--- config.mk ---
export PLATFORM = ihp-sg13g2
export DESIGN_NAME = video_raster_gen
export DESIGN_NICKNAME = d
export VERILOG_FILES = /design/src/rtl/video_raster_gen.sv
export SDC_FILE = /design/constraint.sdc
export NUM_CORES = 1
export LEC_CHECK = 0
export BUFFER_PORTS_ARGS = -buffer_cell sg13g2_buf_2
export CORE_UTILIZATION = 32
export DETAILED_ROUTE_END_ITERATION = 10
export GPL_ROUTABILITY_DRIVEN = 0
export PLACE_DENSITY_LB_ADDON = 0.05
export SYNTH_ARGS = -nofsm -noshare
export SYNTH_HDL_FRONTEND = slang
export SYNTH_SLANG_ARGS = --single-unit
--- constraint.sdc ---
create_clock -name clk16_i -period 4.15 [get_ports clk16_i]
set_clock_uncertainty 0.2 [all_clocks]
set_input_delay 0.2075 -clock clk16_i [delete_from_list [all_inputs] [get_ports clk16_i]]
set_output_delay 0.2075 -clock clk16_i [all_outputs]
set_load 0.02 [all_outputs]
--- src/rtl/video_raster_gen.sv ---
// Character-cell raster timing generator: VRAM address, scan row, display enable, syncs, frame strobe.
// Optional blinking cursor qualifier when VIDEO_RASTER_CURSOR_EN is defined.
module video_raster_gen #(
  parameter int ADDR_WIDTH   = 11,
  parameter int START_ADDR   = 0,
  parameter int H_TOTAL      = 64,
  parameter int H_DISPLAYED  = 40,
  parameter int H_SYNC_POS   = 50,
  parameter int H_SYNC_WIDTH = 4,
  parameter int CHAR_HEIGHT  = 8,
  parameter int V_TOTAL_ROWS = 32,
  parameter int V_DISPLAYED  = 25,
  parameter int V_SYNC_ROW   = 28,
  parameter int V_SYNC_WIDTH = 4,
  parameter int V_ADJUST     = 6
`ifdef VIDEO_RASTER_CURSOR_EN
  ,
  parameter int CURSOR_START = 6,
  parameter int CURSOR_END   = 7,
  parameter int BLINK_FRAMES = 16
`endif
) (
  input  logic                  clk16_i,
  input  logic                  reset_i,
  input  logic                  cclk_en_i,
  input  logic                  col80_i,
  input  logic [ADDR_WIDTH-1:0] cursor_addr_i,
  output logic [ADDR_WIDTH-1:0] ma_o,
  output logic [3:0]            ra_o,
  output logic                  de_o,
  output logic                  h_sync_o,
  output logic                  v_sync_o,
  output logic                  frame_o,
  output logic                  cursor_o
);

  localparam int HW = $clog2(2 * H_TOTAL) + 1;
  localparam int RW = $clog2(V_TOTAL_ROWS + 1);
  localparam int VW = $clog2(V_SYNC_WIDTH + 1);

  localparam logic [HW-1:0] HT_40  = HW'(H_TOTAL);
  localparam logic [HW-1:0] HT_80  = HW'(2 * H_TOTAL);
  localparam logic [HW-1:0] HD_40  = HW'(H_DISPLAYED);
  localparam logic [HW-1:0] HD_80  = HW'(2 * H_DISPLAYED);
  localparam logic [HW-1:0] HSP_40 = HW'(H_SYNC_POS);
  localparam logic [HW-1:0] HSP_80 = HW'(2 * H_SYNC_POS);
  localparam logic [HW-1:0] HSW_40 = HW'(H_SYNC_WIDTH);
  localparam logic [HW-1:0] HSW_80 = HW'(2 * H_SYNC_WIDTH);

  localparam logic [RW-1:0]         ROW_LAST = RW'(V_TOTAL_ROWS - 1);
  localparam logic [RW-1:0]         ROW_DISP = RW'(V_DISPLAYED);
  localparam logic [RW-1:0]         ROW_VS   = RW'(V_SYNC_ROW);
  localparam logic [3:0]            RA_LAST  = 4'(CHAR_HEIGHT - 1);
  localparam logic [3:0]            ADJ_LAST = 4'(V_ADJUST - 1);
  localparam logic [VW-1:0]         VS_LOAD  = VW'(V_SYNC_WIDTH);
  localparam logic [ADDR_WIDTH-1:0] START    = ADDR_WIDTH'(START_ADDR);

  typedef enum logic {ST_ACTIVE, ST_ADJUST} state_e;

  // Reset parks the raster on the last scanline so the first enable opens a frame.
  localparam state_e     ST_RESET = (V_ADJUST > 0) ? ST_ADJUST : ST_ACTIVE;
  localparam logic [3:0] RA_RESET = (V_ADJUST > 0) ? ADJ_LAST : RA_LAST;

  state_e                state_q, state_d;
  logic [HW-1:0]         h_cnt_q, h_cnt_d;
  logic [3:0]            ra_cnt_q, ra_cnt_d;
  logic [RW-1:0]         row_q, row_d;
  logic [ADDR_WIDTH-1:0] row_start_q, row_start_d;
  logic                  mode_q, mode_d;
  logic [VW-1:0]         vs_cnt_q, vs_cnt_d;

  logic [ADDR_WIDTH-1:0] ma_q, ma_d;
  logic [3:0]            ra_q;
  logic                  de_q, de_d;
  logic                  hs_q, hs_d;
  logic                  vs_q;
  logic                  frame_q;
  logic                  cursor_q, cursor_d;

  logic                  line_adv, new_frame;
  logic [HW-1:0]         ht_cur, hd_cur, hd_nxt, hsp_nxt, hsw_nxt, h_sel;

  always_comb begin
    // NOTE: every variable gets a default first so no path leaves one unassigned (no latches).
    state_d     = state_q;
    h_cnt_d     = h_cnt_q;
    ra_cnt_d    = ra_cnt_q;
    row_d       = row_q;
    row_start_d = row_start_q;
    mode_d      = mode_q;
    vs_cnt_d    = vs_cnt_q;
    line_adv    = 1'b0;
    new_frame   = 1'b0;

    ht_cur = mode_q ? HT_80 : HT_40;
    hd_cur = mode_q ? HD_80 : HD_40;

    if (h_cnt_q == ht_cur - HW'(1)) begin
      h_cnt_d  = '0;
      line_adv = 1'b1;
    end else begin
      h_cnt_d = h_cnt_q + HW'(1);
    end

    if (line_adv) begin
      case (state_q)
        ST_ACTIVE: begin
          if (ra_cnt_q == RA_LAST) begin
            ra_cnt_d    = '0;
            row_start_d = row_start_q + ADDR_WIDTH'(hd_cur);
            if (row_q == ROW_LAST) begin
              if (V_ADJUST == 0) new_frame = 1'b1;
              else               state_d   = ST_ADJUST;
            end else begin
              row_d = row_q + RW'(1);
            end
          end else begin
            ra_cnt_d = ra_cnt_q + 4'd1;
          end
        end
        ST_ADJUST: begin
          if (ra_cnt_q == ADJ_LAST) new_frame = 1'b1;
          else                      ra_cnt_d  = ra_cnt_q + 4'd1;
        end
        default: state_d = ST_ACTIVE;
      endcase
    end

    if (new_frame) begin
      state_d     = ST_ACTIVE;
      row_d       = '0;
      ra_cnt_d    = '0;
      row_start_d = START;
      mode_d      = col80_i;
    end

    // v_sync length is counted in scanlines so it can run across row and adjust boundaries.
    if (line_adv && state_d == ST_ACTIVE && row_d == ROW_VS && ra_cnt_d == '0)
      vs_cnt_d = VS_LOAD;
    else if (new_frame)
      vs_cnt_d = '0;
    else if (line_adv && vs_cnt_q != '0)
      vs_cnt_d = vs_cnt_q - VW'(1);

    hd_nxt  = mode_d ? HD_80  : HD_40;
    hsp_nxt = mode_d ? HSP_80 : HSP_40;
    hsw_nxt = mode_d ? HSW_80 : HSW_40;
    h_sel   = (h_cnt_d < hd_nxt) ? h_cnt_d : hd_nxt - HW'(1);
    ma_d    = row_start_d + ADDR_WIDTH'(h_sel);
    de_d    = (state_d == ST_ACTIVE) && (row_d < ROW_DISP) && (h_cnt_d < hd_nxt);
    hs_d    = (h_cnt_d >= hsp_nxt) && (h_cnt_d < hsp_nxt + hsw_nxt);
  end

`ifdef VIDEO_RASTER_CURSOR_EN
  localparam int         BW        = $clog2(BLINK_FRAMES + 1);
  localparam logic [3:0] CUR_START = 4'(CURSOR_START);
  localparam logic [3:0] CUR_END   = 4'(CURSOR_END);

  logic          blink_q, blink_d;
  logic [BW-1:0] blink_cnt_q, blink_cnt_d;

  always_comb begin
    blink_d     = blink_q;
    blink_cnt_d = blink_cnt_q;
    if (new_frame) begin
      if (blink_cnt_q == BW'(BLINK_FRAMES)) begin
        blink_d     = ~blink_q;
        blink_cnt_d = BW'(1);
      end else begin
        blink_cnt_d = blink_cnt_q + BW'(1);
      end
    end
    cursor_d = de_d && (ma_d == cursor_addr_i) && (ra_cnt_d >= CUR_START) &&
               (ra_cnt_d <= CUR_END) && blink_d;
  end

  always_ff @(posedge clk16_i or posedge reset_i) begin
    if (reset_i) begin
      blink_q     <= 1'b1;
      blink_cnt_q <= '0;
    end else if (cclk_en_i) begin
      blink_q     <= blink_d;
      blink_cnt_q <= blink_cnt_d;
    end
  end
`else
  logic unused_cursor_addr;
  assign unused_cursor_addr = ^cursor_addr_i;
  assign cursor_d           = 1'b0;
`endif

  always_ff @(posedge clk16_i or posedge reset_i) begin
    if (reset_i) begin
      // NOTE: sequential state uses non-blocking assignments so all registers update together.
      state_q     <= ST_RESET;
      h_cnt_q     <= HT_40 - HW'(1);
      ra_cnt_q    <= RA_RESET;
      row_q       <= ROW_LAST;
      row_start_q <= START;
      mode_q      <= 1'b0;
      vs_cnt_q    <= '0;
      ma_q        <= START;
      ra_q        <= '0;
      de_q        <= 1'b0;
      hs_q        <= 1'b0;
      vs_q        <= 1'b0;
      frame_q     <= 1'b0;
      cursor_q    <= 1'b0;
    end else begin
      frame_q <= cclk_en_i & new_frame;
      if (cclk_en_i) begin
        state_q     <= state_d;
        h_cnt_q     <= h_cnt_d;
        ra_cnt_q    <= ra_cnt_d;
        row_q       <= row_d;
        row_start_q <= row_start_d;
        mode_q      <= mode_d;
        vs_cnt_q    <= vs_cnt_d;
        ma_q        <= ma_d;
        ra_q        <= ra_cnt_d;
        de_q        <= de_d;
        hs_q        <= hs_d;
        vs_q        <= (vs_cnt_d != '0);
        cursor_q    <= cursor_d;
      end
    end
  end

  assign ma_o     = ma_q;
  assign ra_o     = ra_q;
  assign de_o     = de_q;
  assign h_sync_o = hs_q;
  assign v_sync_o = vs_q;
  assign frame_o  = frame_q;
  assign cursor_o = cursor_q;

endmodule

---- After elaboration in Yosys (flattened, before gate mapping) ----
Cells that the tools add are included.
operators by class
  bitwise operators ....................... 3
  $add $sub $neg .......................... 9
  magnitude comparators ................... 4
  equal/unequal tests ..................... 5
  mux-type cells .......................... 34
  reduce and logical (&&, ||, !) cells .... 10
operators by type and width
  kind                                                        number
  two-way mux 11 bit                                          4
  two-way mux 6 bit                                           5
  two-way mux 8 bit                                           3
  two-way mux 7 bit                                           3
  two-way mux 4 bit                                           5
  == test 6 x 5 -> 1 bit, second input constant               2
  adder 11 x 7 -> 11 bit                                      1
  adder 11 x 8 -> 11 bit                                      1
  two-way mux 1 bit                                           10
  two-way mux 3 bit                                           3
  adder 7 x 4 -> 8 bit                                        1
  adder 8 x 1 -> 8 bit, second input constant                 1
  == test 4 x 3 -> 1 bit, second input constant               2
  == test 8 bit                                               1
  >= comparator 8 x 7 -> 1 bit                                1
  less-than comparator 8 x 7 -> 1 bit                         1
  less-than comparator 8 bit                                  1
  one-hot mux 4 bit (2 select lines)                          1
  subtractor 7 x 1 -> 8 bit, second input constant            1
  subtractor 8 x 1 -> 8 bit, second input constant            1
  logical AND 1 bit                                           7
  adder 6 x 1 -> 6 bit, second input constant                 1
  less-than comparator 6 x 5 -> 1 bit, second input constant  1
  nonzero test 3 bit                                          2
  other kinds (5)                                             6
storage, ports and cells
  register bits ........................... 53
  logic and storage cells ................. 78
  output and inout bits ................... 20
  input port bits ......................... 15

---- Longest topological paths before layout ----
Gate-level depths: netlist of run 1.
  depth after elaboration ................. 12
  depth in mapped cells ................... 13
  gate-level depth less buffers ........... 10

---- Worst setup path before layout of run 1 ----
No wires, ideal clock.
  kind .................................... register -> register
  from .................................... register h_cnt_q[1]
  to ...................................... register ma_q[8] (netlist: ma_o[8])
  clock period less this slack ............ 2270 ps
  data required time ...................... 3828 ps
  path slack .............................. 1880 ps
  path buffers ............................ 3
  arrival time ............................ 1948 ps
  library setup time ...................... 122 ps
  stages on the path, launching flop included .. 14
  cell sequence ........................... dfrbpq_1 > buf_8 > nor4_2 > and2_1 > nand4_1 > buf_4 > a21o_1 > nand2b_1 > buf_1 > mux2_1 > a221oi_1 > o21ai_1 > xor2_1 > a21oi_2
on the way
  word-level cells in the longest chain between the ends .. 8
  elaborated cells on any way between the ends .. 13
  those cells by class .................... add/sub (3); order compare (1); eq/ne (1); mux (8)
ends and longest elaborated chain
  what                                                                              line  RTL
  start, declared                                                                   65    logic [HW-1:0] h_cnt_q, h_cnt_d;
  start signal, assigned                                                            196   h_cnt_q <= HT_40 - HW'(1);
  start signal, assigned                                                            213   h_cnt_q <= h_cnt_d;
  == test 8 bit                                                                     98    if (h_cnt_q == ht_cur - HW'(1)) begin
  two-way mux 1 bit                                                                 98
  two-way mux 1 bit                                                                 105   if (line_adv) begin
  two-way mux 1 bit                                                                 129   if (new_frame) begin
  two-way mux 7 bit                                                                 145   hd_nxt = mode_d ? HD_80 : HD_40;
  subtractor 7 x 1 -> 8 bit or less-than comparator 8 x 7 -> 1 bit (tied branches)  148   h_sel = (h_cnt_d < hd_nxt) ? h_cnt_d : hd_nxt - HW'(1);
  two-way mux 8 bit                                                                 148
  adder 11 x 8 -> 11 bit *                                                          149   ma_d = row_start_d + ADDR_WIDTH'(h_sel);
  end signal, assigned                                                              219   ma_q <= ma_d;
  end, declared                                                                     72    logic [ADDR_WIDTH-1:0] ma_q, ma_d;
Mark *: on every way between the ends. The rest lies on a longest branch, timed or not.
A chain may end at the register's enable or synchronous reset.

---- Worst setup path in the final report of run 1 ----
  from .................................... register h_cnt_q[3]
  to ...................................... register ma_q[8] (netlist: ma_o[8])
The elaborated chain is that of the path after synthesis.

==> flow_summary.ini, run 1 <==
[clock_tree]
clk_pin_slew_worst_paths_ps = 40
holdBufCountCts = 0
clockRootBuffer = buf_8
ctsHtreeMaxLevel = 3
cts.sinks = 51
cts_made_buffers = 9
postCtsSetupBuffers = 0
clock_latency_on_the_worst_skew_pair_ps = 180
cts_tree = built
cts-root-to-sink-buffers = 2
cts_resized = 0

[global_route]
antenna_found_initial = 0
vias_in_the_first_global_route = 2973
grt_pass1_wl_mm = 19.6
grt_start_max_net_pins = 9
gr-usage-all-layers = 0.0560
grt_remaining_overflow = 0

[power]
leakage_nw = 790
power.density_cell_area_mw_per_mm2 = 253
worst_ir_drop_vdd_v = 0.00148
totalPowerFinal_w = 0.00166

[place]
hpwlAfterDp_mm = 9.10
port-buffer-count = 22
detailed_place.area_mm2 = 0.00630
dp_cells = 439

[timing]
drv_fanout = 0
layout_worst_path_cycle_share = 0.648
relSlewSlack = 0.844
finalCriticalPeriod_ps = 2690
rsz0062_at_grt = no
final-setup-viol-count = 0
setup-tns-final_ps = 0
maxSlewViolCount = 0
report.final.hold_viol_count = 0
worst-slew-pin-transition_ps = 392
max_freq_mhz = 372

[hold_path]
worst_hold_path_depth = 2
min_from = col80_i
worst_hold_path.endpoint = mode_q
worst_hold_path_type = input pin to flip-flop

[run_status]
run_status = finished clean

[floorplan]
placeableCoreArea_mm2 = 0.0189
floorplan.io_pins = 35
placementRows = 36
initial_utilization = 0.329
die_w_um = 174
floorplan.die.height_um = 174
tap_cells = 0
die_area_mm2 = 0.0304

[worst_setup_path]
setup.reg_to_reg.worst_slack_ps = 1460
worst_ep_arrival_time_ps = 2550
cp-end-kind = flip-flop
critical_path_peak_fanout = 8
worst-setup-path-type = flip-flop to flip-flop
worst_r2r_endpoint = ma_o[8]
max_stage_delay_ps = 340
path_cells = nor4_2 > buf_1 > nand3_1 > nor3_1 > mux2_1 > o21ai_1 > nand3b_1 > a221oi_1 > o21ai_1 > xor2_1 > a21oi_2
critPathLaunchType = flip-flop
crit_start = h_cnt_q[3]
worstReg2RegStart = h_cnt_q[3]
crit_path_frequent_cell = o21ai_1
worstPathRequired_ps = 4010
ff2ff_path_depth = 11
crit_path_top_delay_cell = nand3_1

[cells_and_area]
area_growth_syn_to_layout_pct = 5.14
layout.cells.most_common = dfrbpq_1
layout_common_cells = 51 x dfrbpq_1, 45 x o21ai_1, 42 x nand2_1, 31 x buf_1
drive_above_1_share = 0.0728
finalInstanceArea_mm2 = 0.00654
num-nets-final = 465
insertedDiodeCount = 0
finish.cell_count_without_fillers = 453
final_core_utilization = 0.346

[logic_synthesis]
yosysWarnings = 1
mappedNetlistArea_mm2 = 0.00622
ys_types = 32
sequential_fraction_of_the_synthesis_area = 0.402
syn_nets = 441
netlist_instances = 426
synth.avg_cell_area_um2 = 14.6
synth-seq-cells = 51

[detailed_routing]
detailroute.wirelength.metal4_um = 239
detailed_route_drc_error_count = 0
wl_metal3_mm = 5.71
drt_first_iter_violations = 139
wl_per_cell_um = 27.0
finalWirelength_mm = 12.2
final_antenna_net_count = 0
wl_metal2_mm = 6.27
num_vias = 2936
route.detailed.vias_per_inst = 6.48
drt_pre_antenna_iters = 4

[job]
max-cap-violations = 0
## how the worst max path moves through the flow
stage          cells after the start        to  slack [ps]
3_3_place_gp                      11   ma_o[8]        1460
5_1_grt                           11   ma_o[8]        1200
2_1_floorplan                     13   ma_o[8]        1880
6_report                          11   ma_o[8]        1460
4_1_cts                           11   ma_o[8]        1440
3_5_place_dp                      11  ma_o[10]        1460
## logic make-up after synthesis
group,share of synthesized area
AND/OR/NAND/NOR,0.239
AO/OA/AOI/OAI,0.167
buffers and inverters,0.0712
flip-flops,0.402
XOR/XNOR,0.0700
multiplexers,0.0496
other,0.00117
## worst max-delay path: cells and delay by family, from the launching register on
family / cells / cell delay (ps)
xor+xnor: 1 / 130
compound gates: 4 / 660
flops: 1 / 240
simple gates: 4 / 890
buf+inv: 1 / 200
mux: 1 / 250
## area by class of cell
class	instances	area, um2
fillers	1263	12300
multi-input cells	316	3270
tie cells	1	7.26
inverters	18	98.0
clock buffers	9	212
flip-flops and latches	51	2500
repair buffers	53	425
clock inverters	5	27.2
## power breakdown
group,switching (W),internal [W],total [W]
combinational,0.000274,0.000189,0.000463
clock,0.000138,0.000164,0.000303
sequential,0.0000822,0.000807,0.000889
## metrics by stage
step,hold slack [ps],worst slack (ps)
2_1_floorplan,71.3,1880
3_3_place_gp,79.6,1460
4_1_cts,34.6,1440
6_report,50.7,1460
3_5_place_dp,81.8,1460
5_1_grt,38.9,1200
## per-layer routing
| layer | vias up | GRT usage | share of wire |
|---|---|---|---|
| Metal1 | 1551 | - | - |
| Metal2 | 1334 | 0.134 | 0.51 |
| Metal3 | 51 | 0.0935 | 0.47 |
| Metal4 | 0 | 0.000892 | 0.020 |
| Metal5 | - | 0 | 0 |
## registers in the layout, summed over array words and instances, names as in the netlist
name	count
vs_cnt_q	3
de_o	1
h_cnt_q	8
ra_o	2
state_q	1
frame_o	1
mode_q	1
h_sync_o	1
ma_o	11
ra_cnt_q	4
row_start_q	11
v_sync_o	1
row_q	6
## synth_stat cells
cell type	number	area [um2]
buf_4	2	29.0
buf_1	32	232
nor2b_1	5	45.4
nand4_1	6	65.3
a21oi_1	25	227
o21ai_1	45	408
nand2b_1	9	81.6
and4_1	1	14.5
nand3b_1	3	38.1
nor3_1	20	181
and3_1	3	38.1
nand2_1	42	305
mux2_1	17	308
a221oi_1	5	72.6
or3_1	6	76.2
nor4_2	1	21.8
a21oi_2	1	14.5
or4_1	2	29.0
dfrbpq_1	51	2500
inv_1	18	98.0
tielo	1	7.26
xor2_1	11	160
buf_8	2	47.2
nand3_1	19	172
or2_1	6	54.4
a22oi_1	8	86.8
nor2_1	25	181
and2_1	13	118
buf_2	4	36.3
nor4_1	6	65.3
a21o_1	18	229
xnor2_1	19	276
Power figures use the tool's default switching activity.
==> inputs of run 2 (changes only) <==
clock period = 2.3 ns   (was 4.15 ns; I/O delays follow)
==> run 2 against run 1 <==
Against the previous run: sequential share of layout area fell by 2.7 points; sequential cell count did not move; core utilization rose by 2.7 points; wire length rose by 2.3%; fmax rose by 25%; final cell count rose by 12%; first-iteration DRC count did not move; total power rose by 88%; worst setup slack got worse by 1300 ps; critical path type unchanged; critical endpoint unchanged; highest routed layer unchanged.
==> flow_summary.ini, run 2 (same netlist as run 1, synthesis figures left out) <==
[cells_and_area]
area_growth_syn_to_layout_pct = 13.4
insertedDiodeCount = 0
nFillCells = 1263
num-nets-final = 519
final_core_utilization = 0.374
layout_common_cells = 75 x buf_1, 49 x dfrbpq_1, 45 x o21ai_1, 42 x nand2_1, 28 x buf_2
layout.cells.most_common = buf_1
drive_above_1_share = 0.105

[global_route]
antenna_found_initial = 0
grt_remaining_overflow = 0
vias_in_the_first_global_route = 3311
grt_pass1_wl_mm = 20.3
gr-usage-all-layers = 0.0577
grt_start_max_net_pins = 9

[timing]
final-setup-viol-count = 0
relSlewSlack = 0.868
holdWs_ps = 88.6
worst-slew-pin-transition_ps = 331
finalCriticalPeriod_ps = 2160
max_freq_mhz = 463
maxSlewViolCount = 0
rsz0062_at_grt = yes
layout_worst_path_cycle_share = 0.939
report.final.hold_viol_count = 0
drv_fanout = 0
postLayoutSetupSlackWorst_ps = 141

[place]
hpwlAfterDp_mm = 9.50
port-buffer-count = 22
pre_cts_slack_ps = 17.5

[worst_setup_path]
worst_path_dominant_cell_family = compound AO/OA/AOI/OAI gates
critical_path_buf_inv_count = 4
cp-end-kind = flip-flop
worst_r2r_endpoint = ma_o[8]
worstReg2RegStart = h_cnt_q[2]
worst-setup-path-type = flip-flop to flip-flop
ff2ff_path_depth = 14
crit_path_frequent_cell = buf_2
crit_path_top_delay_cell = dfrbpq_1
path_cells = nor4_2 > buf_2 > and2_2 > nand4_1 > buf_2 > a221oi_1 > buf_1 > a21oi_1 > a21o_1 > a221oi_1 > buf_2 > o21ai_1 > xor2_1 > a21oi_2
setup.reg_to_reg.worst_slack_ps = 140
worst_ep_arrival_time_ps = 2020
worstPathRequired_ps = 2160
critical_path_peak_fanout = 5
max_stage_delay_ps = 180
critPathLaunchType = flip-flop

[hold_path]
worst_hold_path.endpoint = h_sync_o
worst_hold_path_type = flip-flop to flip-flop
min_from = h_sync_o
worst_hold_path_depth = 2

[floorplan]
die_w_um = 174
initial_utilization = 0.329
floorplan.die.height_um = 174
die_area_mm2 = 0.0304
tap_cells = 0
placeableCoreArea_mm2 = 0.0189
placementRows = 36
floorplan.io_pins = 35

[detailed_routing]
wl_per_cell_um = 24.6
route.detailed.vias_per_inst = 6.15
drt_first_iter_violations = 139
detailed_route_drc_error_count = 0
final_antenna_net_count = 0
drt_pre_antenna_iters = 4
finalWirelength_mm = 12.5
num_vias = 3117

[run_status]
run_status = finished clean

[job]
max-cap-violations = 0

[power]
power.density_cell_area_mw_per_mm2 = 442
worst_ir_drop_vdd_v = 0.0286
leakage_nw = 760
totalPowerFinal_w = 0.00311

[clock_tree]
ctsHtreeMaxLevel = 3
cts-root-to-sink-buffers = 2
clk_pin_slew_worst_paths_ps = 30
clock_latency_on_the_worst_skew_pair_ps = 180
cts.sinks = 51
cts_tree = built
cts_made_buffers = 9
clockRootBuffer = buf_8
## run 2: how the worst max path moves through the flow
stage	slack [ps]	end	from	cells past startpoint
after floorplan	30	ma_o[8]	h_cnt_q[1]	13
after global placement	30	ma_o[7]	h_cnt_q[0]	13
after detailed placement	20	ma_o[10]	h_cnt_q[0]	12
after CTS	20	ma_o[10]	h_cnt_q[1]	12
after global routing	-60	ma_o[7]	h_cnt_q[3]	13
final	140	ma_o[8]	h_cnt_q[2]	14
## run 2: cell type report
type	count	area (um2)	share of cell area
clock buffer	9	212	0.0301
clock inverter	5	27.2	0.00386
inverter	18	98.0	0.0139
multi-input combinational	316	3330	0.473
sequential	51	2500	0.355
tie	1	7.26	0.00103
timing repair buffer	107	869	0.123
## run 2: power by group
group	internal, W	total (W)	switching (W)
combinational	0.000429	0.00101	0.000577
clock	0.000295	0.000544	0.000249
sequential	0.00146	0.00156	0.000104
## run 2: stage by stage
stage	cell area, um2	TNS (ps)	instances
6_report	7050	0	507
5_1_grt	7050	-145	507
4_1_cts	6880	0	498
3_5_place_dp	6610	0	482
3_3_place_gp	6610	0	482
2_1_floorplan	6220	0	426
## run 2: what timing repair did
item / CTS / global route
hold endpoints to repair: 2 / 0
endpoints found under the setup margin: 0 / 10
gates resized for setup: 0 / 19
hold buffers: 2 / 0
setup buffers: 0 / 9
## run 2: worst register-to-register path, stage by stage (launching register included)
cell and delay [ps]:
dfrbpq_1 180, nor4_2 130, buf_2 130, and2_2 120, nand4_1 130, buf_2 130, a221oi_1 170, buf_1 130
a21oi_1 50, a21o_1 130, a221oi_1 110, buf_2 140, o21ai_1 90, xor2_1 130, a21oi_2 70
## run 2: routing by layer
| layer | GRT usage | wire [um] |
|---|---|---|
| Metal2 | 0.138 | 6510 |
| Metal3 | 0.0972 | 5880 |
| Metal4 | 0 | 102 |
| Metal5 | 0 | 0 |
==> inputs of run 3 (changes only) <==
HOLD_SLACK_MARGIN = 0.15   (was not set)
==> run 3 against run 2 <==
Against the previous run: non-clock buffer count rose by 24; sequential share of layout area shrank 1.9 points; critical endpoint unchanged; die area stayed put; core utilization is 2.1 points higher; combinational power increased by 9%; cell area rose by 5.6%; sequential cell count stayed put.
==> flow_summary.ini, run 3 (same netlist as run 1, synthesis figures left out) <==
[run_status]
run_status = finished clean

[power]
clkPwrFrac = 0.170
intPower_w = 0.00226
combinationalPowerShare = 0.343
seq_power_share = 0.487
leakage_nw = 742
power.share.switching = 0.292
net-switching-power_w = 0.000934
power.density_cell_area_mw_per_mm2 = 430
worst_ir_drop_vdd_v = 0.0284

[floorplan]
tap_cells = 0
die_area_mm2 = 0.0304
floorplan.io_pins = 35
initial_utilization = 0.329
placementRows = 36
die_w_um = 174
placeableCoreArea_mm2 = 0.0189
floorplan.die.height_um = 174

[timing]
postLayoutSetupSlackWorst_ps = 146
setup-tns-final_ps = 0
max_freq_mhz = 464
maxSlewViolCount = 0
finalCriticalPeriod_ps = 2150
rsz0062_at_grt = yes
relSlewSlack = 0.859
drv_fanout = 0
report.final.hold_viol_count = 0
worst-slew-pin-transition_ps = 353
layout_worst_path_cycle_share = 0.937
final-setup-viol-count = 0

[detailed_routing]
wl_per_cell_um = 24.0
drt_first_iter_violations = 121
finalWirelength_mm = 12.7
detailed_route_drc_error_count = 0
final_antenna_net_count = 0
drt_pre_antenna_iters = 4
route.detailed.vias_per_inst = 6.08
num_vias = 3231

[cells_and_area]
layout_common_cells = 75 x buf_1, 49 x dfrbpq_1, 45 x o21ai_1, 42 x nand2_1, 28 x buf_2
num-nets-final = 543
insertedDiodeCount = 0
final_core_utilization = 0.394
area_growth_syn_to_layout_pct = 19.7
drive_above_1_share = 0.0998
layout.cells.most_common = buf_1
nFillCells = 1249

[global_route]
antenna_found_initial = 0
grt_remaining_overflow = 0
vias_in_the_first_global_route = 3415
gr-usage-all-layers = 0.0590
grt_pass1_wl_mm = 20.9
grt_start_max_net_pins = 9

[worst_setup_path]
crit_path_top_delay_cell = dfrbpq_1
crit_path_frequent_cell = buf_2
worst-setup-path-type = flip-flop to flip-flop
critical_path_peak_fanout = 5
cp-end-kind = flip-flop
path_cells = nor4_2 > buf_2 > and2_2 > nand4_1 > buf_2 > a221oi_1 > buf_1 > a21oi_1 > a21o_1 > a221oi_1 > buf_2 > o21ai_1 > xor2_1 > a21oi_2
worst_ep_arrival_time_ps = 2010
critical_path_buf_inv_count = 4
worstPathRequired_ps = 2160
worst_path_dominant_cell_family = compound AO/OA/AOI/OAI gates
max_stage_delay_ps = 180
critPathLaunchType = flip-flop

[hold_path]
worst_hold_path_type = flip-flop to flip-flop

[job]
max-cap-violations = 0

[place]
port-buffer-count = 22
hpwlAfterDp_mm = 9.50
pre_cts_slack_ps = 17.5

[clock_tree]
cts.sinks = 51
cts_tree = built
clk_pin_slew_worst_paths_ps = 30
ctsHtreeMaxLevel = 3
clockRootBuffer = buf_8
cts_made_buffers = 9
cts-root-to-sink-buffers = 2
clock_latency_on_the_worst_skew_pair_ps = 180
## run 3: timing repair
| item | 4_1_cts | 5_1_grt |
|---|---|---|
| gates resized for setup | 0 | 19 |
| hold buffers | 26 | 0 |
| setup endpoints to repair | 0 | 11 |
| setup buffers | 0 | 9 |
| hold endpoints to repair | 38 | 0 |
## run 3: metal layers
| layer | part of all wire | global-route usage | vias to the layer above | wire length (um) |
|---|---|---|---|---|
| Metal5 | 0 | 0 | - | 0 |
| Metal4 | 0.018 | 0 | 0 | 230 |
| Metal3 | 0.47 | 0.0992 | 41 | 5990 |
| Metal2 | 0.51 | 0.141 | 1476 | 6510 |
| Metal1 | - | - | 1714 | - |
## run 3: final timing paths
path,startpoint,end,slack [ps],cells past startpoint
max,h_cnt_q[2],ma_o[8],150,14
min,row_q[4],row_q[4],150,2
max reg2reg,h_cnt_q[2],ma_o[8],150,14
min reg2reg,row_q[4],row_q[4],150,2
max in group asynchronous,reset_i,h_cnt_q[1],910,5
min in group asynchronous,reset_i,row_start_q[10],480,3
## run 3: stage by stage
| step | total power (W) | cells | cell area, um2 | hold WS (ps) |
|---|---|---|---|---|
| floorplan | 0.00227 | 426 | 6220 | 46.3 |
| global placement | 0.00252 | 482 | 6610 | 79.8 |
| detailed placement | 0.00252 | 482 | 6610 | 82.1 |
| CTS | 0.00316 | 522 | 7280 | 151 |
| global route | 0.00341 | 531 | 7440 | 182 |
| finish | 0.00320 | 531 | 7440 | 150 |
## run 3: power by group through the flow
stage	Combinational, W	Sequential, W	Clock, W
2_1_floorplan	0.000704	0.00157	0
3_3_place_gp	0.000954	0.00157	0
3_5_place_dp	0.000950	0.00157	0
4_1_cts	0.00105	0.00155	0.000558
5_1_grt	0.00124	0.00158	0.000593
6_report	0.00110	0.00156	0.000542
## run 3: layout make-up
class	instances	area (um2)	share of cell area
multi-input combinational	316	3330	0.448
clock inverter	5	27.2	0.00366
sequential	51	2500	0.336
clock buffer	9	212	0.0285
inverter	18	98.0	0.0132
tie	1	7.26	0.000975
timing repair buffer	131	1260	0.169
## run 3: worst register-to-register path, stage by stage, from the launching register on
cell,delay (ps)
dfrbpq_1,180
nor4_2,130
buf_2,130
and2_2,120
nand4_1,130
buf_2,130
a221oi_1,170
buf_1,130
a21oi_1,50
a21o_1,130
a221oi_1,110
buf_2,140
o21ai_1,90
xor2_1,130
a21oi_2,70
